## src/rtl/spi_tx.sv

```systemverilog
// SPI frame transmitter: sends a wake-up edge, the instruction address MSB first,
// then the branch direction bit, with sclk derived from clk by a half-period divider.
module spi_tx #(
   parameter int NUM_ADDR_BITS = 16,
   parameter int HALF_PERIOD   = 2
) (
   input  logic                     clk,
   input  logic                     rst,
   input  logic                     start,
   input  logic [NUM_ADDR_BITS-1:0] inst_addr_in,
   input  logic                     direction_in,
   output logic                     busy,
   output logic                     done,
   output logic                     cs,
   output logic                     mosi,
   output logic                     sclk
);

   localparam int                EDGE_W       = $clog2(NUM_ADDR_BITS + 2);
   localparam logic [EDGE_W-1:0] EDGE_LAST    = EDGE_W'(NUM_ADDR_BITS + 1);
   localparam logic [EDGE_W-1:0] CS_HIGH_FROM = EDGE_W'(NUM_ADDR_BITS - 1);
   localparam logic [7:0]        HALF_LAST    = 8'(HALF_PERIOD - 1);

   typedef enum logic {IDLE, SHIFT} state_t;

   state_t                  state, state_nxt;
   logic [7:0]              half_cnt, half_cnt_nxt;
   logic [EDGE_W-1:0]       edge_cnt, edge_cnt_nxt;
   logic [NUM_ADDR_BITS:0]  shadow, shadow_nxt;
   logic                    cs_nxt, mosi_nxt, sclk_nxt, done_nxt;

   always_ff @(posedge clk) begin
      if (rst) begin
         state    <= IDLE;
         half_cnt <= '0;
         edge_cnt <= '0;
         cs       <= 1'b1;
         mosi     <= 1'b0;
         sclk     <= 1'b0;
         done     <= 1'b0;
      end else begin
         state    <= state_nxt;
         half_cnt <= half_cnt_nxt;
         edge_cnt <= edge_cnt_nxt;
         cs       <= cs_nxt;
         mosi     <= mosi_nxt;
         sclk     <= sclk_nxt;
         done     <= done_nxt;
      end
   end

   // Frame payload {addr, direction}; its MSB is the next bit to present on mosi.
   always_ff @(posedge clk) begin
      shadow <= shadow_nxt;
   end

   always_comb begin
      state_nxt    = state;
      half_cnt_nxt = half_cnt;
      edge_cnt_nxt = edge_cnt;
      shadow_nxt   = shadow;
      cs_nxt       = cs;
      mosi_nxt     = mosi;
      sclk_nxt     = sclk;
      done_nxt     = 1'b0;

      case (state)
         IDLE: begin
            cs_nxt       = 1'b1;
            mosi_nxt     = 1'b0;
            sclk_nxt     = 1'b0;
            half_cnt_nxt = '0;
            edge_cnt_nxt = '0;
            if (start) begin
               state_nxt  = SHIFT;
               shadow_nxt = {inst_addr_in, direction_in};
               cs_nxt     = 1'b0;
            end
         end

         SHIFT: begin
            if (half_cnt == HALF_LAST) begin
               half_cnt_nxt = '0;
               if (!sclk) begin
                  sclk_nxt = 1'b1;
               end else begin
                  sclk_nxt = 1'b0;
                  if (edge_cnt == EDGE_LAST) begin
                     state_nxt    = IDLE;
                     done_nxt     = 1'b1;
                     cs_nxt       = 1'b1;
                     mosi_nxt     = 1'b0;
                     edge_cnt_nxt = '0;
                  end else begin
                     // Start of the next edge's low phase: the only point cs/mosi move.
                     edge_cnt_nxt = edge_cnt + 1'b1;
                     mosi_nxt     = shadow[NUM_ADDR_BITS];
                     shadow_nxt   = {shadow[NUM_ADDR_BITS-1:0], 1'b0};
                     cs_nxt       = (edge_cnt >= CS_HIGH_FROM);
                  end
               end
            end else begin
               half_cnt_nxt = half_cnt + 8'd1;
            end
         end

         default: state_nxt = IDLE;
      endcase
   end

   assign busy = (state == SHIFT);

endmodule

```

## config.mk

```make
export PLATFORM = ihp-sg13g2
export DESIGN_NAME = spi_tx
export DESIGN_NICKNAME = d
export VERILOG_FILES = /design/src/rtl/spi_tx.sv
export SDC_FILE = /design/constraint.sdc
export NUM_CORES = 1
export LEC_CHECK = 0
export ABC_AREA = 1
export BUFFER_PORTS_ARGS = -buffer_cell sg13g2_buf_4
export CORE_MARGIN = 22
export CORE_UTILIZATION = 30
export DETAILED_ROUTE_END_ITERATION = 7
export SLEW_MARGIN = 40
export SYNTH_ARGS = -nofsm -noshare
export SYNTH_HDL_FRONTEND = slang
export SYNTH_SLANG_ARGS = --single-unit
```

## constraint.sdc

```tcl
create_clock -name clk -period 1.1 [get_ports clk]
set_clock_uncertainty 0.1 [all_clocks]
set_input_delay 0.11 -clock clk [delete_from_list [all_inputs] [get_ports clk]]
set_output_delay 0.11 -clock clk [all_outputs]
set_load 0.01 [all_outputs]
```

== Yosys cells after proc, flatten, opt, wreduce, memory -nomap -nowiden ==
Cells that the tools add are included.
Storage, ports and cells
  word-level logic and storage cells: 52
  input port bits: 20
  register bits: 35
  output and inout port bits: 5
Operators by class
  order comparisons: 1
  multiplexer cells: 29
  reduce and logical (&&, ||, !) cells: 3
  eq/ne operators: 6
  add/subtract/negate cells: 2
  bitwise operators: 3
Operators by type and width (number)
  17-bit 2-to-1 mux: 4
  17-bit one-hot mux with 2 select lines: 1
  8-bit one-hot mux with 2 select lines: 1
  5-bit 2-to-1 mux: 3
  1-bit 2-to-1 mux: 14
  5-bit one-hot mux with 2 select lines: 1
  8-bit by 1-bit adder with 8-bit output, second input constant: 1
  8-bit by 1-bit equality test with 1-bit output, second input constant: 1
  8-bit 2-to-1 mux: 1
  1-bit one-hot mux with 2 select lines: 4
  2-bit != test, second input constant: 3
  5-bit by 1-bit adder with 5-bit output, second input constant: 1
  5-bit equality test, second input constant: 1
  5-bit by 4-bit greater-or-equal comparator with 1-bit output, second input constant: 1
  4-bit AND reduction: 1
  4-bit OR reduction: 1
  1-bit NOT: 3
  2-bit by 1-bit != test with 1-bit output, second input constant: 1
  2-bit AND reduction: 1

== Longest topological paths before layout ==
Gate-level depths: netlist (run 1).
  depth after elaboration: 5
  depth in mapped cells: 10
  depth with buffers taken out: 9

== Worst setup path after synthesis (run 1) ==
OpenSTA, ideal clock, no wires.
  path kind: reg2reg
  start point: reg half_cnt[0]
  end point: reg shadow[6]
  required time: 0.881 ns
  stages on the path, launching flop included: 11
  path slack: -0.002 ns
  path buffers: 1
  arrival time: 0.883 ns
  cell sequence: dfrbpq_1 > inv_2 > nor2_1 > nand2_1 > nor2_2 > nand2_2 > nand2_2 > nand2_2 > buf_4 > nand2_1 > nand2_1
Between the ends
  longest elaborated chain between the ends: 3
Ends and longest elaborated chain
  from (decl): RTL line 27  | logic [7:0] half_cnt, half_cnt_nxt;
  from (signal assigned): RTL line 43  | half_cnt <= half_cnt_nxt;
  8-bit by 1-bit equality test with 1-bit output: RTL line 82  | if (half_cnt == HALF_LAST) begin
  2-bit by 1-bit != test with 1-bit output (no source line)
  4-bit AND reduction (no source line)
  to (signal assigned): RTL line 54  | shadow <= shadow_nxt;
  to (decl): RTL line 29  | logic [NUM_ADDR_BITS:0] shadow, shadow_nxt;
No other way between the ends.
A chain may end at the register's enable or synchronous reset.

== Final worst setup path (run 1) ==
  start point: reg half_cnt[4]
  end point: reg shadow[15]
The elaborated chain is that of the path after synthesis.

==> results of run 1 <==
## through the flow
step	utilization, %	hold slack (ns)	power [mW]
finish	41.24	0.03731	3.117
global route	41.24	0.03408	3.248
global placement	37.64	0.1650	2.388
floorplan	-	0.06272	2.259
CTS	39.50	0.03127	3.058
detailed placement	37.64	0.1642	2.399
## power breakdown
| group | total [mW] | switching [mW] | internal (mW) |
|---|---|---|---|
| clock network | 0.653 | 0.319 | 0.333 |
| registers | 2.02 | 0.0724 | 1.95 |
| logic | 0.444 | 0.199 | 0.244 |
## synthesized netlist by cell type
cell / count
nand2_1: 50
dfrbpq_1: 35
nand3_1: 25
nor2_1: 22
mux2_1: 16
inv_1: 11
a21oi_1: 7
nor3_1: 7
nor2b_1: 5
nand2_2: 4
buf_1: 3
buf_2: 3
o21ai_1: 3
and2_1: 1
buf_4: 1
inv_2: 1
nand2b_1: 1
nand3b_1: 1
nand4_1: 1
nor2_2: 1
tiehi: 1
xnor2_1: 1
## flip-flops by register name (all words and copies together) (netlist names)
register  flops
cs            1
edge_cnt      5
shadow       17
done          1
sclk          1
busy          1
half_cnt      8
mosi          1
## per-layer routing
layer   routed length (um)  vias up
Metal2                3133      593
Metal4                  21        0
Metal5                   0        -
Metal1                   -      832
Metal3                2394       10
## worst max-delay path: cells and delay by family, from the launching register on
kind	cells	cell delay (ns)
and+or+nand+nor	8	0.58
buffers and inverters	1	0.12
DFF	1	0.20
## repair_timing
item | in CTS | in global routing
resized for setup | 4 | 38
hold endpoints to repair | 5 | 0
hold buffers | 1 | 0
setup buffers | 0 | 4
pin swaps | 0 | 3
endpoints found under the setup margin | 5 | 32
## kinds of logic (layout without fill, tap and decap cells)
logic type,after synthesis,after routing
DFF,35,35
and+or+nand+nor,118,118
other,1,35
buffers and inverters,19,82
AOI/OAI and AO/OA,10,10
muxes,16,16
xor gates and xnor gates,1,1
## area by class of cell
cell class,count,area [um^2]
fill,676,6189
clock inverter,5,27.22
sequential,35,1722
inverter,12,68.95
timing repair buffer,54,656.8
clock buffer,11,145.2
multi-input combinational,145,1470
tie,35,254.0
## how the worst min path moves through the flow
stage                             from  slack (ns)          end  depth (start not counted)
after floorplan                    rst        0.06  edge_cnt[4]                          1
after global placement             rst        0.17  edge_cnt[4]                          2
after detailed placement           rst        0.16  edge_cnt[4]                          2
after CTS                 direction_in        0.03    shadow[0]                          4
after global routing      direction_in        0.03    shadow[0]                          4
final                     direction_in        0.04    shadow[0]                          4
==> impl_results.md, run 1 <==
* IO Count at 25
* Final wirelength at around 5.5 mm
* Yosys cell types at 22
* Number of global-route vias before repair at between 1500 and 2000
* Power Density at 717.5 mW/mm^2
* Average size of a mapped cell at around 16 um^2
* Max clock buf depth at 2
* Required time worst endpoint at ~1.1 ns
* Wire length per cell at roughly 19 um
* Nets at 312
* Antenna Violating Nets Remaining at 0
* DP Wirelength at 4.231 mm
* Vias per Instance at 4.832
* Setup Crit Path Kind: reg2reg
* Reg2reg setup slack at 0.008 ns
* Metal3 Use GR at 5.789%
* Final Hold Vio Count at 0
* Post-synthesis cell area at 0.003202 mm^2
* XOR/XNOR Fraction of Synth Area at 0.4533%
* Post-synth top area share at 53.54%
* Die area at 0.02170 mm^2
* First-pass GRT wire length at 8.906 mm
* Max-Cap Viols at 0
* FP Rows at 27
* Non-filler cells, final at 297
* Slew Limit Fails at 0
* Top cells by area, synth: dfrbpq_1, nand2_1, mux2_1
* Tcrit/Tclk final at 99.24%
* GRT overflow at 0
* DP Area at 0.003964 mm^2
* CP Cell Sequence: nor2_2 -> nand2_1 -> nor2_2 -> nand2_2 -> nand2_2 -> nand2_2 -> buf_8 -> nand2_1 -> nand2_1
* Compound-Gate Fraction of Synth Area at about 2.8%
* CP Max Fanout at 8
* FF-to-FF path depth at 9
* Critical Path Sink: shadow[15]
* RSZ-0062 raised after global routing: yes
* Initial drt markers at 39
* LEAKAGE at 406.9 nW
* Simple-gate share of the synthesized area at 29.80%
* Root buf cell: buf_4
* Final setup viols at 0
* Die Span Y at 147.3 um
* Initial Utilization at 30.40%
* Clk Latency, worst-skew pair at 0.23 ns
* Worst flop-to-flop path startpoint: half_cnt[4]
* Part of the Yosys area used for sequential elements at between 50% and 60%
* 1st-pass router iterations at 4
* H-tree levels at 3
* Port Buf Inserts at 24
* # DRC at 0
* TNS Setup at 0 ns
* Critical Path AT at 1.11 ns
* Design area at 0.004344 mm^2
* N_diodes at 0
* Most used routing layer: Metal2
* Peak VDD IR at between 0.008 and 0.009 V
* Slew margin rel. at 94.79%
* GR Util Metal2 at 9.444%
* Largest stage delay, worst path at 0.20 ns
* CP Launch Type: flop
* Slew of the pin with the lowest slew margin at 0.1307 ns
* Crit path from: half_cnt[4]
* Synth area leader: dfrbpq_1
* Largest net degree at the start of global routing at 9
* CTS Buf Count at 9
* Yosys reg bits at 35
* Commonest non-fill, non-tap cells in the layout: tiehi, buf_4, nand2_2, dfrbpq_1, nand3_1
* Initial antenna violation count at 0
* Min cycle time layout at between 1 and 1.5 ns
* Worst reg2reg endpoint: shadow[15]
* Cells after DPL at 276
* Critical-path top delay cell: dfrbpq_2
* Mux contribution to synthesized area at 9.065%
* Routability cong. at 0.4864
* Cell count after synthesis at 200
* # Taps at 0
* Most common cell after layout, fill and taps aside: tiehi
* Max-fanout violation count at 0
* Clk sinks at 35
* Die X-Extent at 147.3 um
* Clock-pin slew on the worst setup and hold paths at 0.05 ns
* Fraction of layout cells with a size suffix above 1 at 29.97%
* Setup WS pre-CTS at -0.001620 ns
* Hold Crit Class: in2reg
* CTS tree: done
* Metal4 usage at 0%
* Vias at 1435
* Synthesis Warnings at 1
* Worst Setup Slack, final at about 0.0084 ns
* GRT Total Usage at about 3.7%
* Status: completed
* Fmax at 0.9161 GHz
* Crit path capture type: flop
* Syn-to-layout area delta at 35.64%
* Core box area at roughly 0.011 mm^2
* Main combinational cell family by area after synthesis: simple AND/OR/NAND/NOR gates
Note: power is estimated with default switching activity, not from simulation.
==> run 2, diff against run 1 <==
==> constraint.sdc (replaced) <==
create_clock -name clk -period 1.1 [get_ports clk]
set_clock_uncertainty 0.1 [all_clocks]
set_input_delay 0.165 -clock clk [delete_from_list [all_inputs] [get_ports clk]]
set_output_delay 0.165 -clock clk [all_outputs]
set_load 0.01 [all_outputs]
==> impl_results.md, run 2 (synthesis results as in run 1) <==
* H-tree levels at 3
* Nets at 312
* Top layer in use: Metal4
* Final wirelength at 5.553 mm
* Initial drt markers at 37
* CP Cell Sequence: nor2_2 -> nand2_1 -> nor2_2 -> nand2_2 -> nand2_2 -> nand2_2 -> buf_8 -> nand2_1 -> nand2_1
* CP Max Fanout at 8
* Sw power at 590.9 uW
* Core box area at 0.01053 mm^2
* # Taps at 0
* Flop pwr share at between 60 and 70%
* Fraction of layout cells with a size suffix above 1 at 30.30%
* Sw Share at a little under a fifth
* GRT Total Usage at 3.691%
* Pint at between 2 and 3 mW
* FP Rows at 27
* Bufs and invs on worst path at 1
* Port Buf Inserts at 24
* CTS tree: done
* Final setup viols at 0
* Gate power share at 14.3%
* Commonest non-fill, non-tap cells in the layout: tiehi, buf_4, nand2_2
* Number of cells on the critical path at 9
* Cells after DPL at between 200 and 300
* Antenna Violating Nets Remaining at 0
* Top Registers: shadow (17), half_cnt (8), edge_cnt (5)
* Die area at 0.02170 mm^2
* Wire length per cell at 18.70 um
* Die X-Extent at 147.3 um
* Clock network power share at 20.9%
* Required time worst endpoint at 1.11 ns
* Critical-path top delay cell: dfrbpq_2
* Clk Latency, worst-skew pair at 0.23 ns
* Hold Crit Class: in2reg
* Metal3 wire length at 2.386 mm
* Worst reg2reg endpoint: shadow[15]
* Fmax at 0.9174 GHz
* RSZ-0062 raised after global routing: yes
* DP Wirelength at 4.231 mm
* Setup Crit Path Kind: reg2reg
* Vias per Instance at approximately 4.8
* Routability cong. at between 0.4 and 0.5
* Setup WS pre-CTS at -0.001620 ns
* Max-Cap Viols at 0
* IO Count at 25
* Non-filler cells, final at 297
* FF-to-FF path depth at 9
* Worst flop-to-flop path startpoint: half_cnt[4]
* # DRC at 0
* Metal4 Wirelength at 17 um
* Initial antenna violation count at 0
* CP Launch Type: flop
* CP top delay family: simple AND/OR/NAND/NOR gates
* Min cycle time layout at around 1.1 ns
* Root buf cell: buf_4
* Max clock buf depth at 2
* Metal2 wire length at 3.149 mm
* Hold Slack at about 0.038 ns
* Most flops, register: shadow
* Design area at 0.004356 mm^2
* CTS Buf Count at 9
* Syn-to-layout area delta at 36.03%
* Clock-pin slew on the worst setup and hold paths at 0.05 ns
* Tcrit/Tclk final at 99.09%
* Critical Path Sink: shadow[15]
* Slew margin rel. at between 90% and 100%
* Crit path from: half_cnt[4]
* Max FFs per register at 17
* Power Density at between 700 and 800 mW/mm^2
* GRT overflow at 0
* DP Area at 0.003964 mm^2
* Crit path capture type: flop
* First-pass GRT wire length at 8.884 mm
* Fin util at about two fifths
* Fillers at 677
* Peak VDD IR at between 0.008 and 0.009 V
* Die Span Y at 147.3 um
* Vias at 1435
* Number of global-route vias before repair at 1513
* Critical Path AT at 1.10 ns
* LEAKAGE at 406.5 nW
* Power, Total at 3.120 mW
* Initial Utilization at 30.40%
* N_diodes at 0
* Slew Limit Fails at 0
* Largest net degree at the start of global routing at 9
* Max-fanout violation count at 0
* Final Hold Vio Count at 0
* Slew of the pin with the lowest slew margin at 0.1312 ns
* Largest stage delay, worst path at 0.20 ns
* Clk sinks at 35
* Status: completed
* TNS Setup at 0 ns
* Worst Setup Slack, final at 0.009990 ns
* 1st-pass router iterations at 4
* Reg2reg setup slack at 0.01 ns
[run 2: what timing repair did]
item	in CTS	in global routing
setup buffers	0	4
hold endpoints to repair	3	0
hold buffers	1	0
endpoints found under the setup margin	5	28
gates resized for setup	6	39
pin swaps	0	4
[run 2: cell type report]
cell class,instances,area [um^2],area share [%]
clock buffers,11,145.2,3.332
clock inverters,5,27.22,0.6247
inverters,12,68.95,1.583
multi-input cells,145,1470,33.74
flip-flops and latches,35,1724,39.57
tie cells,35,254.0,5.831
repair buffers,54,667.7,15.33
[run 2: worst register-to-register path, delay by kind of cell, from the launching register on]
family,cells,stage delay [ns]
flops,1,0.20
simple gates,8,0.58
buf+inv,1,0.12
[run 2: power groups by stage]
stage	registers [mW]	logic (mW)	clock network, mW
after floorplan	2.01	0.251	0
after global placement	2.02	0.367	0
after detailed placement	2.03	0.372	0
after CTS	2.01	0.381	0.671
after global routing	2.03	0.497	0.721
final	2.02	0.448	0.652
[run 2: worst min path at each step]
| stage | from | endpoint | cells past startpoint |
|---|---|---|---|
| floorplan | rst | edge_cnt[4] | 1 |
| global placement | half_cnt[0] | half_cnt[0] | 1 |
| detailed placement | half_cnt[0] | half_cnt[0] | 1 |
| CTS | rst | edge_cnt[1] | 4 |
| global route | rst | cs | 3 |
| finish | rst | edge_cnt[1] | 4 |
[run 2: routing by layer]
layer	vias to the layer above	global-route usage, %
Metal1	833	-
Metal2	594	9.487
Metal3	8	5.740
Metal4	0	0
Metal5	-	0
